<file path="config.mk">
export PLATFORM = ihp-sg13g2
export DESIGN_NAME = div_r32m
export DESIGN_NICKNAME = d
export VERILOG_FILES = /design/src/rtl/div_r32m.sv
export SDC_FILE = /design/constraint.sdc
export NUM_CORES = 1
export LEC_CHECK = 0
export BUFFER_PORTS_ARGS = -buffer_cell sg13g2_buf_2
export CAP_MARGIN = 20
export CORE_MARGIN = 20
export CORE_UTILIZATION = 53
export CTS_BUF_LIST = sg13g2_buf_4 sg13g2_buf_8 sg13g2_buf_16
export DETAILED_ROUTE_END_ITERATION = 10
export MAX_ROUTING_LAYER = Metal4
export PLACE_DENSITY = 0.78
export SLEW_MARGIN = 20
export SYNTH_ARGS = -nofsm -noshare
export SYNTH_HDL_FRONTEND = slang
export SYNTH_SLANG_ARGS = --single-unit
</file>
<file path="constraint.sdc">
create_clock -name clk -period 4.5 [get_ports clk]
set_input_delay 0.45 -clock clk [delete_from_list [all_inputs] [get_ports clk]]
set_output_delay 0.45 -clock clk [all_outputs]
set_load 0.01 [all_outputs]
</file>
<file path="src/rtl/div_r32m.sv">
// div_r32m: multi-cycle restoring integer divider (DIV/DIVU/REM/REMU).
//
// One shift-subtract step per clock on absolute operand values; signs are
// restored when the result is written. Divide-by-zero and signed overflow
// results are decided when the operands are accepted.
//
// Optional feature macro: DIV_EARLY_OUT_EN. When defined, divide-by-zero and
// signed-overflow requests skip the iteration phase and go straight to DONE.
//
// Ports:
//   clk      - clock, rising edge
//   nReset   - asynchronous active-low reset
//   start    - request a division, sampled only while idle
//   divCode  - 00 DIV, 01 DIVU, 10 REM, 11 REMU
//   dividend - numerator (dataW bits)
//   divisor  - denominator (dataW bits)
//   busy     - high while iterating
//   done     - one-cycle pulse, out valid
//   out      - registered quotient or remainder
module div_r32m #(
  parameter int unsigned dataW = 32
) (
  input  logic             clk,
  input  logic             nReset,
  input  logic             start,
  input  logic [1:0]       divCode,
  input  logic [dataW-1:0] dividend,
  input  logic [dataW-1:0] divisor,
  output logic             busy,
  output logic             done,
  output logic [dataW-1:0] out
);

  localparam int unsigned CntW = $clog2(dataW + 1);
  localparam logic [CntW-1:0] LastCnt = CntW'(dataW - 1);
  localparam logic [dataW-1:0] MinVal = {1'b1, {(dataW - 1){1'b0}}};

  typedef enum logic [1:0] {StIdle, StCalc, StDone} state_e;

  state_e            state_q, state_d;
  logic [CntW-1:0]   cnt_q, cnt_d;
  logic [dataW-1:0]  rem_q, rem_d;
  logic [dataW-1:0]  quo_q, quo_d;
  logic [dataW-1:0]  dvs_q, dvs_d;
  logic              is_rem_q, is_rem_d;
  logic              qneg_q, qneg_d;
  logic              rneg_q, rneg_d;
  logic              spec_q, spec_d;
  logic [dataW-1:0]  spec_res_q, spec_res_d;
  logic [dataW-1:0]  out_q, out_d;

  // Operand decode for the request presented at the inputs.
  logic             in_signed, dvd_neg, dvs_neg, in_zero, in_ovf, in_spec;
  logic [dataW-1:0] in_spec_res, dvd_abs, dvs_abs;

  // One restoring step on the current working registers.
  logic [dataW:0]   shifted, trial;
  logic [dataW-1:0] rem_step, quo_step, q_fix, r_fix, calc_res;

  always_comb begin
    in_signed = ~divCode[0];
    dvd_neg   = in_signed & dividend[dataW-1];
    dvs_neg   = in_signed & divisor[dataW-1];
    dvd_abs   = dvd_neg ? (~dividend + 1'b1) : dividend;
    dvs_abs   = dvs_neg ? (~divisor + 1'b1) : divisor;
    in_zero   = (divisor == '0);
    in_ovf    = in_signed & (dividend == MinVal) & (divisor == '1);
    in_spec   = in_zero | in_ovf;
    // Overflow quotient equals the dividend (MinVal); remainder is zero.
    if (divCode[1]) begin
      in_spec_res = in_zero ? dividend : '0;
    end else begin
      in_spec_res = in_zero ? '1 : dividend;
    end
  end

  always_comb begin
    shifted = {rem_q, quo_q[dataW-1]};
    trial   = shifted - {1'b0, dvs_q};
    // Bit dataW of the trial difference set means the subtraction underflowed.
    if (!trial[dataW]) begin
      rem_step = trial[dataW-1:0];
      quo_step = {quo_q[dataW-2:0], 1'b1};
    end else begin
      rem_step = shifted[dataW-1:0];
      quo_step = {quo_q[dataW-2:0], 1'b0};
    end
    q_fix    = qneg_q ? (~quo_step + 1'b1) : quo_step;
    r_fix    = rneg_q ? (~rem_step + 1'b1) : rem_step;
    calc_res = spec_q ? spec_res_q : (is_rem_q ? r_fix : q_fix);
  end

  always_comb begin
    state_d    = state_q;
    cnt_d      = cnt_q;
    rem_d      = rem_q;
    quo_d      = quo_q;
    dvs_d      = dvs_q;
    is_rem_d   = is_rem_q;
    qneg_d     = qneg_q;
    rneg_d     = rneg_q;
    spec_d     = spec_q;
    spec_res_d = spec_res_q;
    out_d      = out_q;
    unique case (state_q)
      StIdle: begin
        if (start) begin
          cnt_d      = '0;
          rem_d      = '0;
          quo_d      = dvd_abs;
          dvs_d      = dvs_abs;
          is_rem_d   = divCode[1];
          qneg_d     = dvd_neg ^ dvs_neg;
          rneg_d     = dvd_neg;
          spec_d     = in_spec;
          spec_res_d = in_spec_res;
`ifdef DIV_EARLY_OUT_EN
          if (in_spec) begin
            state_d = StDone;
            out_d   = in_spec_res;
          end else begin
            state_d = StCalc;
          end
`else
          state_d = StCalc;
`endif
        end
      end
      StCalc: begin
        rem_d = rem_step;
        quo_d = quo_step;
        cnt_d = cnt_q + CntW'(1);
        if (cnt_q == LastCnt) begin
          state_d = StDone;
          out_d   = calc_res;
        end
      end
      StDone: state_d = StIdle;
      default: state_d = StIdle;
    endcase
  end

  always_ff @(posedge clk or negedge nReset) begin
    if (!nReset) begin
      state_q    <= StIdle;
      cnt_q      <= '0;
      rem_q      <= '0;
      quo_q      <= '0;
      dvs_q      <= '0;
      is_rem_q   <= 1'b0;
      qneg_q     <= 1'b0;
      rneg_q     <= 1'b0;
      spec_q     <= 1'b0;
      spec_res_q <= '0;
      out_q      <= '0;
    end else begin
      state_q    <= state_d;
      cnt_q      <= cnt_d;
      rem_q      <= rem_d;
      quo_q      <= quo_d;
      dvs_q      <= dvs_d;
      is_rem_q   <= is_rem_d;
      qneg_q     <= qneg_d;
      rneg_q     <= rneg_d;
      spec_q     <= spec_d;
      spec_res_q <= spec_res_d;
      out_q      <= out_d;
    end
  end

  assign busy = (state_q == StCalc);
  assign done = (state_q == StDone);
  assign out  = out_q;

endmodule
</file>
Word level (Yosys, flattened, before mapping)
Index checks and enable logic that the tools add are counted.
{"block": "op_classes", "add_sub_neg": 6, "n_eq_ne": 7, "n_mux": 20, "bitwise_logic": 11, "reduce_logical": 7}
{"operator": "$mux W32", "n": 12}
{"operator": "$add A32 B1 Y32 const B", "n": 4}
{"operator": "$not A32 Y32", "n": 4}
{"operator": "$pmux W32 S2", "n": 2}
{"operator": "$eq A32 B32 Y1 const B", "n": 2}
{"operator": "$sub A33 B32 Y33", "n": 1}
{"operator": "$logic_not A32 Y1", "n": 1}
{"operator": "$pmux W6 S2", "n": 1}
{"operator": "$reduce_and A2 Y1", "n": 4}
{"operator": "$add A6 B1 Y6 const B", "n": 1}
{"operator": "$eq A6 B5 Y1 const B", "n": 1}
{"operator": "$mux W6", "n": 1}
{"operator": "$and A1 B1 Y1", "n": 4}
{"operator": "$mux W2", "n": 2}
{"operator": "$pmux W2 S2", "n": 1}
{"operator": "$eq A2 B1 Y1 const B", "n": 1}
{"operator": "$eq A2 B2 Y1 const B", "n": 1}
{"operator": "$logic_not A2 Y1", "n": 1}
{"operator": "$ne A2 B1 Y1 const B", "n": 1}
{"operator": "$ne A2 B2 Y1 const B", "n": 1}
{"operator": "$reduce_bool A2 Y1", "n": 1}
{"operator": "$mux W1", "n": 1}
{"operator": "$not A1 Y1", "n": 1}
{"operator": "$or A1 B1 Y1", "n": 1}
{"operator": "$xor A1 B1 Y1", "n": 1}
{"block": "word_totals", "regBits": 172, "input_bits": 69, "output_inout_bits": 34, "word_cells": 62}

Depth between registers and ports, before layout
Gate-level depths: netlist (run 1).
{"block": "depth", "depth_word": 7, "mapped_depth": 24}

Worst setup path after synthesis (run 1)
No wires, ideal clock.
{"block": "synth_path", "kind": "register to register", "start": "reg quo_q[31]", "end": "reg out_q[31] (netlist: out[31])", "setup_ps": 125, "arrival_time_ps": 2881, "setup_slack_ps": 1494, "path_stages_with_launch": 24, "cell_sequence": "dfrbpq_1 buf_8 nand2b_2 a221oi_1 nand2b_1 buf_8 a21oi_2 buf_8 nor4_2 buf_8 or3_1 buf_2 nand4_1 xor2_1 nand3b_1 or4_1 buf_1 or4_1 nor4_2 nand4_1 buf_4 or3_1 a21oi_2 nor4_2"}
{"block": "synth_between", "elab_chain_len": 7}
{"item": "from (decl)", "line_no": "43", "text": "logic [dataW-1:0] quo_q, quo_d;"}
{"item": "from (signal assigned)", "line_no": "160", "text": "quo_q <= quo_d;"}
{"item": "$sub A33 B32 Y33", "line_no": "79", "text": "trial = shifted - {1'b0, dvs_q};"}
{"item": "$mux W1 / $mux W32 (equally long branches)", "line_no": "81", "text": "if (!trial[dataW]) begin"}
{"item": "$not A32 Y32 (on tied branches)", "line_no": "88, 89"}
{"item": "$add A32 B1 Y32 (on tied branches)", "line_no": "88, 89"}
{"item": "$mux W32 (on tied branches)", "line_no": "88, 89"}
{"item": "$mux W32 (*) (2 in series)", "line_no": "90", "text": "calc_res = spec_q ? spec_res_q : (is_rem_q ? r_fix : q_fix);"}
{"item": "to (signal assigned)", "line_no": "167", "text": "out_q <= out_d;"}
{"item": "to (decl)", "line_no": "50", "text": "logic [dataW-1:0] out_q, out_d;"}
Mark *: on every way between the ends. The rest lies on a longest branch, timed or not.
A chain may end at the register's enable or synchronous reset.

Final worst setup path (run 1)
{"block": "layout_path", "start": "reg rem_q[7]", "end": "reg out_q[31] (netlist: out[31])"}
{"block": "layout_between", "elab_chain_len": 7}
{"item": "from (decl)", "line_no": "42", "text": "logic [dataW-1:0] rem_q, rem_d;"}
{"item": "from (signal assigned)", "line_no": "159", "text": "rem_q <= rem_d;"}
{"item": "$sub A33 B32 Y33", "line_no": "79"}
{"item": "$mux W1 / $mux W32 (equally long branches)", "line_no": "81"}
{"item": "$not A32 Y32 (on tied branches)", "line_no": "88, 89"}
{"item": "$add A32 B1 Y32 (on tied branches)", "line_no": "88, 89"}
{"item": "$mux W32 (on tied branches)", "line_no": "88, 89"}
{"item": "$mux W32 (*) (2 in series)", "line_no": "90"}
Marks and branches as above.

==> impl_metrics.ini, run 1 <==
[run_status]
status = complete, but fails checks
violations = fanout limit

[timing]
fin_crit_ns = 4.04
drv_fanout = 1
fin_setup_tns_ns = 0
fin_skew_ns = 0.0275
relSlewSlack = 0.772
maxSlewViolCount = 0
hold_viol = 0
finalSetupViolCount = 0
fmax_mhz = 247
worstMarginPinSlew_ns = 0.571
period_share = 0.898
grt_setup_unrepaired = false

[grt]
gr-usage-metal3 = 0.174
antenna_found_initial = 0
use_metal4 = 0.00587
grt_pass1_wl_mm = 87.3
grt_overflow = 0
grt_max_degree = 17
first_global_vias = 13100
grt_use_total = 0.151
grt_busiest_layer = Metal2
use_metal2 = 0.268

[placement]
gp_congestion = 0.630
hpwl_mm = 44.7
port-buffer-count = 102

[job]
maxCapViolCount = 0

[clock_network]
cts-buffers-inserted = 49
post-cts-setup-buffers = 0
cts_buffer_depth = 3
clockRootBuffer = buf_8
clock_latency_ns = 0.39
clock_sinks = 172
hold_buffers = 0
cts_resized = 0
path_clk_slew_ns = 0.03
cts_tree = done
cts_htree_levels = 5

[synth]
yosysSeqAreaShare = 0.332
ys_ff_latch = 172
synth_area_leaders = dfrbpq_1 (33%), o21ai_1 (9.1%), xnor2_1 (6.9%)
netlist_area_um2 = 25400
synth.avg_cell_area_um2 = 13.1
synth_largest_area_cell = dfrbpq_1
yosysWarnings = 1
syn-num-nets = 2002
synthCells = 1933
synth_cell_type_count = 38
synth_top_area_share = 0.332
synthFlopType = dfrbpq_1

[drt]
drt-metal2-wl_mm = 27.9
ant_nets = 0
drtPass1Iterations = 5
wl_metal4_mm = 3.47
viasPerCell = 6.73
finalWirelength_mm = 56.2
remaining_drc_errors = 0
avgRoutedWirePerCell_um = 28.0
metal3WireLength_mm = 24.8
initialDrtViolationCount = 903
vias = 13500

[cells_and_area]
nNetsFinal = 2065
nFillCells = 2614
diodes = 0
synthToLayoutAreaGrowth_pct = 5.79
drive_gt1_frac = 0.0897
utilization = 0.570

[die]
die_w_um = 259
io_pins = 103
die_area_um2 = 66900
row_count = 57
core_area_um2 = 47100
fp.dieH_um = 259
taps = 0
start_util = 0.539

[power]
ir_worst_vdd_mv = 14.2
power_mw = 10.6
p_leak_nw = 1410
power_density_nw_per_um2 = 396

[worst_setup_path]
end_kind = register
cp.required_ns = 4.74
critPathMaxFanout = 8
path_class = register to register
cp-start-kind = register
worst_ep_arrival_time_ns = 4.28

[hold_path]
worstHoldPathType = primary input to register
flip-flops by register name, indices dropped and copies added, names as in the netlist, 2 cells and up:
name        flops
dvs_q          32
cnt_q           6
state_q         2
spec_res_q     32
rem_q          32
out            32
quo_q          32
final cells by class:
| class | count | area, um^2 | share of cell area |
|---|---|---|---|
| sequential | 172 | 8430 | 0.314 |
| timing repair buffer | 253 | 2020 | 0.0754 |
| inverter | 107 | 586 | 0.0218 |
| clock buffer | 49 | 1500 | 0.0561 |
| multi-input combinational | 1413 | 14200 | 0.530 |
| clock inverter | 12 | 65.3 | 0.00244 |
metrics by stage:
| step | instance area, um^2 | hold slack, ns | worst slack, ns | cells |
|---|---|---|---|---|
| finish | 26800 | 0.268 | 0.458 | 2006 |
| floorplan | 25400 | 0.273 | 1.49 | 1933 |
| CTS | 26800 | 0.240 | 0.562 | 2006 |
| detailed placement | 25300 | 0.275 | 0.620 | 1945 |
| global placement | 25300 | 0.272 | 0.727 | 1945 |
| global route | 26800 | 0.205 | 0.0828 | 2006 |
Yosys cell counts (2+ instances only):
cell type and instances:
nor2b_1 38, nand2b_2 2, mux2_1 27, nand2b_1 71
nor4_1 21, a21oi_2 5, buf_8 6, a22oi_1 22
nand4_1 38, inv_1 105, buf_1 154, nand2_1 222
and3_1 7, a21oi_1 144, nand3_1 39, a221oi_1 26
inv_2 2, nor3_2 3, a21o_1 32, nor4_2 12
nand3b_1 20, or3_1 18, xnor2_1 120, nor3_1 51
and2_1 15, o21ai_1 253, and4_1 8, xor2_1 46
buf_4 24, or2_1 23, buf_2 57, or4_1 11
nor2_1 135, dfrbpq_1 172
layout by cell type, fill, tap and decap left out, types with 33 or more instances in the layout:
cell type / count
nor2b_1: 38
nand3_1: 39
o21ai_1: 253
a21oi_1: 144
buf_8: 33
buf_2: 103
nand2b_1: 71
xnor2_1: 120
buf_1: 150
nand2_1: 222
nor2_1: 135
dfrbpq_1: 172
inv_1: 117
nand4_1: 38
xor2_1: 46
nor3_1: 51
worst paths after layout:
check	start	to	slack, ns	depth (start not counted)
max	rem_q[7]	out[31]	0.46	17
min	dividend[12]	spec_res_q[12]	0.27	3
max reg2reg	rem_q[7]	out[31]	0.46	17
min reg2reg	out[4]	out[4]	0.28	2
max in group asynchronous	nReset	dvs_q[25]	3.02	6
min in group asynchronous	nReset	out[3]	0.33	1
logic make-up after synthesis:
group | Yosys count | share of synthesized area
buf+inv | 348 | 0.107
simple gates | 737 | 0.261
flops | 172 | 0.332
mux | 27 | 0.0193
compound gates | 483 | 0.186
xor+xnor | 166 | 0.0950
worst max-delay path, cell delays in order (launching register included):
cell	delay, ns
dfrbpq_1	0.25
inv_1	0.15
a221oi_1	0.25
nor3_2	0.09
a221oi_1	0.43
nor4_2	0.22
o21ai_1	0.38
nand2_1	0.31
buf_1	0.21
a221oi_1	0.17
a21oi_1	0.11
or4_1	0.28
or4_1	0.25
nor4_2	0.21
nand4_1	0.26
or3_1	0.20
a21oi_2	0.08
nor4_2	0.04
where the power goes:
group	internal, mW	total, mW	switching (mW)
Clock	1.06	1.62	0.551
Sequential	3.13	3.65	0.521
Combinational	2.15	5.36	3.21
metal layers:
| metal | part of all wire | vias to the layer above |
|---|---|---|
| Metal2 | 0.50 | 6268 |
| Metal4 | 0.062 | 0 |
| Metal3 | 0.44 | 523 |
| Metal1 | - | 6719 |
| Metal5 | 0 | - |
Power figures use the tool's default switching activity.
==> run 2, diff against run 1 <==
--- a/config.mk
+++ b/config.mk
@@ -5,14 +5,15 @@
 export SDC_FILE = /design/constraint.sdc
 export NUM_CORES = 1
 export LEC_CHECK = 0
+export ABC_AREA = 1
 export BUFFER_PORTS_ARGS = -buffer_cell sg13g2_buf_2
 export CAP_MARGIN = 20
 export CORE_MARGIN = 20
-export CORE_UTILIZATION = 53
+export CORE_UTILIZATION = 45
 export CTS_BUF_LIST = sg13g2_buf_4 sg13g2_buf_8 sg13g2_buf_16
 export DETAILED_ROUTE_END_ITERATION = 10
 export MAX_ROUTING_LAYER = Metal4
-export PLACE_DENSITY = 0.78
+export PLACE_DENSITY = 0.69
 export SLEW_MARGIN = 20
 export SYNTH_ARGS = -nofsm -noshare
 export SYNTH_HDL_FRONTEND = slang
==> run 2 against run 1 <==
Effect of this change: the run still ends with fanout limit unresolved; clock skew decreased by 0.020 ns; synthesized cell count fell by 4.1%; register-to-register slack worse by 0.45 ns; worst setup slack lost 0.45 ns; sequential power is 4% lower; highest routed layer unchanged; global-route usage is 0.83 points lower; final cell count is 6.7% higher; total power is 6.5% lower; synthesized area is 11% lower; combinational power fell by 9.5%; count of clock-buffer cells in the layout unchanged; critical path depth rose by 33.
==> impl_metrics.ini, run 2 <==
[run_status]
status = complete, but fails checks
violations = fanout limit

[drt]
metal3WireLength_mm = 26.3
drtPass1Iterations = 5
ant_nets = 0
vias = 13300
wl_metal4_mm = 3.49
finalWirelength_mm = 56.5
initialDrtViolationCount = 776
remaining_drc_errors = 0
viasPerCell = 6.21
drt-metal2-wl_mm = 26.7
avgRoutedWirePerCell_um = 26.4

[die]
io_pins = 103
start_util = 0.460
core_area_um2 = 48900
fp.dieH_um = 264
die_area_um2 = 69500
row_count = 58
die_w_um = 264
taps = 0

[grt]
antenna_found_initial = 0
grt_pass1_wl_mm = 84.2
grt_overflow = 0
grt_use_total = 0.143
first_global_vias = 12700
grt_max_degree = 17

[placement]
port-buffer-count = 102
place_area_um2 = 23700
gp_congestion = 0.624
preCtsSetupSlack_ns = -0.0107
hpwl_mm = 44.1
place_inst = 2001

[clock_network]
path_clk_slew_ns = 0.03
cts_tree = done
clock_latency_ns = 0.37
clock_sinks = 172
cts-buffers-inserted = 49
cts_htree_levels = 5
hold_buffers = 0
cts_buffer_depth = 3
clockRootBuffer = buf_8

[timing]
fin_setup_tns_ns = 0
period_share = 0.999
worstMarginPinSlew_ns = 0.551
relSlewSlack = 0.780
drv_fanout = 1
fmax_mhz = 222
whs_ns = 0.284
finalSetupViolCount = 0
grt_setup_unrepaired = true
fin_skew_ns = 0.00784
hold_viol = 0
maxSlewViolCount = 0
fin_crit_ns = 4.50
fin_ws_ns = 0.00353

[cells_and_area]
nFillCells = 2894
nNetsFinal = 2199
multiInputGateArea_um2 = 11900
diodes = 0
design_area_um2 = 26000
synthToLayoutAreaGrowth_pct = 15.7
final_cell_mix = o21ai_1 (284), nand2_1 (266), inv_1 (256), buf_1 (234), nor2_1 (189)
layout_commonest_cell = o21ai_1
register_area_um2 = 8430
drive_gt1_frac = 0.114
utilization = 0.532
fin_cells = 2140

[worst_setup_path]
worst_ep_arrival_time_ns = 4.75
cp-start-kind = register
path_class = register to register
worst_r2r_endpoint = out[31]
timing.rr.start = dvs_q[0]
crit_path_max_incr_delay_ns = 0.21
slowest_stage = dfrbpq_2
end_kind = register
cp.required_ns = 4.76
r2r_cells = 50
r2r_setup_slack_ns = 0.004
crit_top_cell = buf_1
critPathMaxFanout = 4

[hold_path]
whs_path_depth = 2
worstHoldEndpoint = cnt_q[4]
worstHoldPathType = register to register
hp-start = cnt_q[4]

[synth]
yosysMostFrequentCell = o21ai_1
synthCells = 1853
synth.avg_cell_area_um2 = 12.1
synth_area_leaders = dfrbpq_1 (37%), o21ai_1 (11%), nand2_1 (8.8%)
synthFlopType = dfrbpq_1
yosysSeqAreaShare = 0.374
yosysWarnings = 1
synth_cell_type_count = 31
synth_top_area_share = 0.374
synth_largest_area_cell = dfrbpq_1
ys_ff_latch = 172
netlist_area_um2 = 22500
synthTopCellsByCount = o21ai_1 (284), nand2_1 (272), inv_1 (244), a21oi_1 (193), nor2_1 (191)
syn-num-nets = 1922

[power]
ir_worst_vdd_mv = 9.54
power_mw = 9.93
p_leak_nw = 1560
power_density_nw_per_um2 = 381

[job]
maxCapViolCount = 0
==> run 2: cell count changes in the layout (fill, tap and decap cells not counted), moves of 23 or more <==
cell / change
nand2b_1: -41
nor3_1: -39
a21oi_1: +38
nor2_1: +54
nand3_1: +71
a221oi_1: -26
o21ai_1: +31
nand2_1: +44
xor2_1: -23
buf_1: +84
mux2_1: -27
nand2_2: +34
inv_1: +139
xnor2_1: -70
==> run 2: worst max path at each step <==
stage / start / end / slack, ns / cells after the start
after floorplan: dvs_q[0] / out[29] / 0.80 / 46
after global placement: divisor[0] / spec_res_q[20] / 0.15 / 36
after detailed placement: divisor[0] / spec_res_q[23] / -0.01 / 36
after CTS: dvs_q[0] / out[30] / 0.11 / 49
after global routing: dvs_q[0] / out[29] / -0.28 / 49
final: dvs_q[0] / out[31] / 0.004 / 50
==> run 2: routing by layer <==
| metal | share of wire | track usage | vias up |
|---|---|---|---|
| Metal1 | - | - | 6683 |
| Metal2 | 0.47 | 0.240 | 6078 |
| Metal3 | 0.47 | 0.176 | 521 |
| Metal4 | 0.062 | 0.00350 | 0 |
| Metal5 | 0 | - | - |
==> run 2: power breakdown <==
part | internal [mW] | switching (mW)
Clock | 1.06 | 0.528
Sequential | 3.12 | 0.370
Combinational | 1.77 | 3.08
==> run 2: kinds of logic (layout without fill, tap and decap cells) <==
group / Yosys count / after routing / synth area share
compound gates: 507 / 507 / 0.209
xor+xnor: 73 / 73 / 0.0471
buf+inv: 371 / 658 / 0.103
flops: 172 / 172 / 0.374
simple gates: 730 / 730 / 0.267
==> run 2: timing repair <==
action,in CTS,in global routing
setup buffers,0,84
setup endpoints to repair,0,50
endpoints found under the hold margin,0,0
resized for setup,0,40
==> run 2: cell type report <==
type                       instances  share of cell area
sequential                       172               0.324
clock buffer                      49              0.0577
timing repair buffer             349               0.107
inverter                         248              0.0524
multi-input combinational       1310               0.456
clock inverter                    12             0.00251
==> run 2: critical path, delay by kind of cell (launching register included) <==
| kind | cells | cell delay (ns) |
|---|---|---|
| buf+inv | 33 | 2.36 |
| flops | 1 | 0.21 |
| simple gates | 17 | 1.81 |
==> run 3, diff against run 2 <==
--- a/config.mk
+++ b/config.mk
@@ -13,7 +13,7 @@
 export CTS_BUF_LIST = sg13g2_buf_4 sg13g2_buf_8 sg13g2_buf_16
 export DETAILED_ROUTE_END_ITERATION = 10
 export MAX_ROUTING_LAYER = Metal4
-export PLACE_DENSITY = 0.69
+export PLACE_DENSITY = 0.73
 export SLEW_MARGIN = 20
 export SYNTH_ARGS = -nofsm -noshare
 export SYNTH_HDL_FRONTEND = slang
==> run 3 against run 2 <==
Effect of this change: the run ends with fanout limit, setup timing unresolved; global-route usage down 0.057 points; clock power about the same; highest routed layer unchanged; die area unchanged; critical endpoint is now out[29].
==> impl_metrics.ini, run 3 (synthesis gave the netlist of run 2 again) <==
[power]
combPwrFrac = 0.484
ir_worst_vdd_mv = 10.4
seqPwrFrac = 0.353
p_sw_frac = 0.401
p_int_mw = 5.90
power_mw = 9.84
switchingPower_mw = 3.94
pwr-share-clk = 0.163
power_density_nw_per_um2 = 380
p_leak_nw = 1570

[worst_setup_path]
r2r_cells = 48
crit_path_max_incr_delay_ns = 0.22
cp-start-kind = register
timing.rr.start = dvs_q[0]
worst_r2r_endpoint = out[29]
cp_num_cells = 48
critPathMaxFanout = 8
crit_buf_inv = 5
worst_ep_arrival_time_ns = 4.82
cp.required_ns = 4.77
cp_top_family = simple AND/OR/NAND/NOR gates
r2r_setup_slack_ns = -0.06
path_class = register to register
crit_top_cell = nand2_2
end_kind = register
slowest_stage = nand4_1

[die]
fp.dieH_um = 264
die_w_um = 264
core_area_um2 = 48900
row_count = 58
io_pins = 103
die_area_um2 = 69500
start_util = 0.460
taps = 0

[cells_and_area]
multiInputGateArea_um2 = 11900
layout_commonest_cell = o21ai_1
nNetsFinal = 2166
drive_gt1_frac = 0.123
nFillCells = 2863
fin_cells = 2107
synthToLayoutAreaGrowth_pct = 14.9
diodes = 0
final_cell_mix = o21ai_1 (284), nand2_1 (258), inv_1 (254), buf_1 (200), nor2_1 (187)
register_area_um2 = 8430

[timing]
worstMarginPinSlew_ns = 0.521
fin_ws_ns = -0.0559
fmax_mhz = 219
whs_ns = 0.283
drv_fanout = 1
fin_setup_tns_ns = -0.187
period_share = 1.01
hold_viol = 0
fin_crit_ns = 4.56
relSlewSlack = 0.792
maxSlewViolCount = 0
grt_setup_unrepaired = true
finalSetupViolCount = 6
fin_skew_ns = 0.0125

[run_status]
status = complete, but fails checks
violations = fanout limit, setup timing

[grt]
grt_pass1_wl_mm = 84.0
antenna_found_initial = 0
first_global_vias = 12700
grt_use_total = 0.142
grt_overflow = 0
grt_max_degree = 17

[placement]
hpwl_mm = 44.1
port-buffer-count = 102
place_inst = 2002
preCtsSetupSlack_ns = 0.00290
gp_congestion = 0.627

[clock_network]
clockRootBuffer = buf_8
cts-buffers-inserted = 49
cts_tree = done
cts_buffer_depth = 3
clock_sinks = 172
path_clk_slew_ns = 0.03
clock_latency_ns = 0.38
cts_htree_levels = 5

[drt]
drt-metal2-wl_mm = 26.9
highest_layer = Metal4
initialDrtViolationCount = 743
ant_nets = 0
viasPerCell = 6.25
drtPass1Iterations = 5
metal3WireLength_mm = 25.6
remaining_drc_errors = 0
vias = 13200
avgRoutedWirePerCell_um = 26.5
wl_metal4_mm = 3.23
finalWirelength_mm = 55.7

[hold_path]
hp-start = divisor[31]
worstHoldPathType = primary input to register
whs_path_depth = 3
worstHoldEndpoint = dvs_q[31]

[job]
maxCapViolCount = 0
## run 3: power by group through the flow
stage | logic (mW) | clock network, mW | registers [mW]
after detailed placement | 4.42 | 0 | 3.48
after global placement | 4.35 | 0 | 3.47
final | 4.76 | 1.60 | 3.48
after floorplan | 3.26 | 0 | 3.33
after global routing | 5.28 | 1.67 | 3.53
after CTS | 4.46 | 1.60 | 3.47
## run 3: per-stage QoR
stage                      util  instance area (um^2)
after floorplan               -                 22500
after global placement    0.485                 23700
after detailed placement  0.485                 23700
after CTS                 0.517                 25300
after global routing      0.529                 25900
final                     0.529                 25900
## run 3: how the worst max path moves through the flow
stage	startpoint	to	slack, ns
after global routing	dvs_q[1]	out[31]	-0.45
after global placement	divisor[0]	spec_res_q[29]	0.07
after floorplan	dvs_q[0]	out[29]	0.80
after detailed placement	divisor[0]	spec_res_q[5]	0.003
after CTS	dvs_q[0]	out[29]	0.04
final	dvs_q[0]	out[29]	-0.06
## run 3: what timing repair did
| action | in CTS | in global routing |
|---|---|---|
| endpoints found under the setup margin | 0 | 49 |
| gates resized for setup | 0 | 52 |
| hold buffers | 0 | 0 |
| hold endpoints to repair | 0 | 0 |
| setup buffers | 0 | 45 |
## run 3: per-layer routing
layer / up-vias / track usage
Metal5: - / -
Metal4: 0 / 0.00512
Metal3: 482 / 0.171
Metal2: 6081 / 0.244
Metal1: 6611 / -
## run 3: cell type report
cell class	instances	area share
inverters	248	0.0529
clock buffers	49	0.0582
clock inverters	12	0.00253
multi-input cells	1310	0.462
flip-flops and latches	172	0.326
repair buffers	316	0.0989
## run 3: worst min-delay path, cell delays in order
cell and delay, ns:
buf_2 0.08, nand3_1 0.05, o21ai_1 0.04
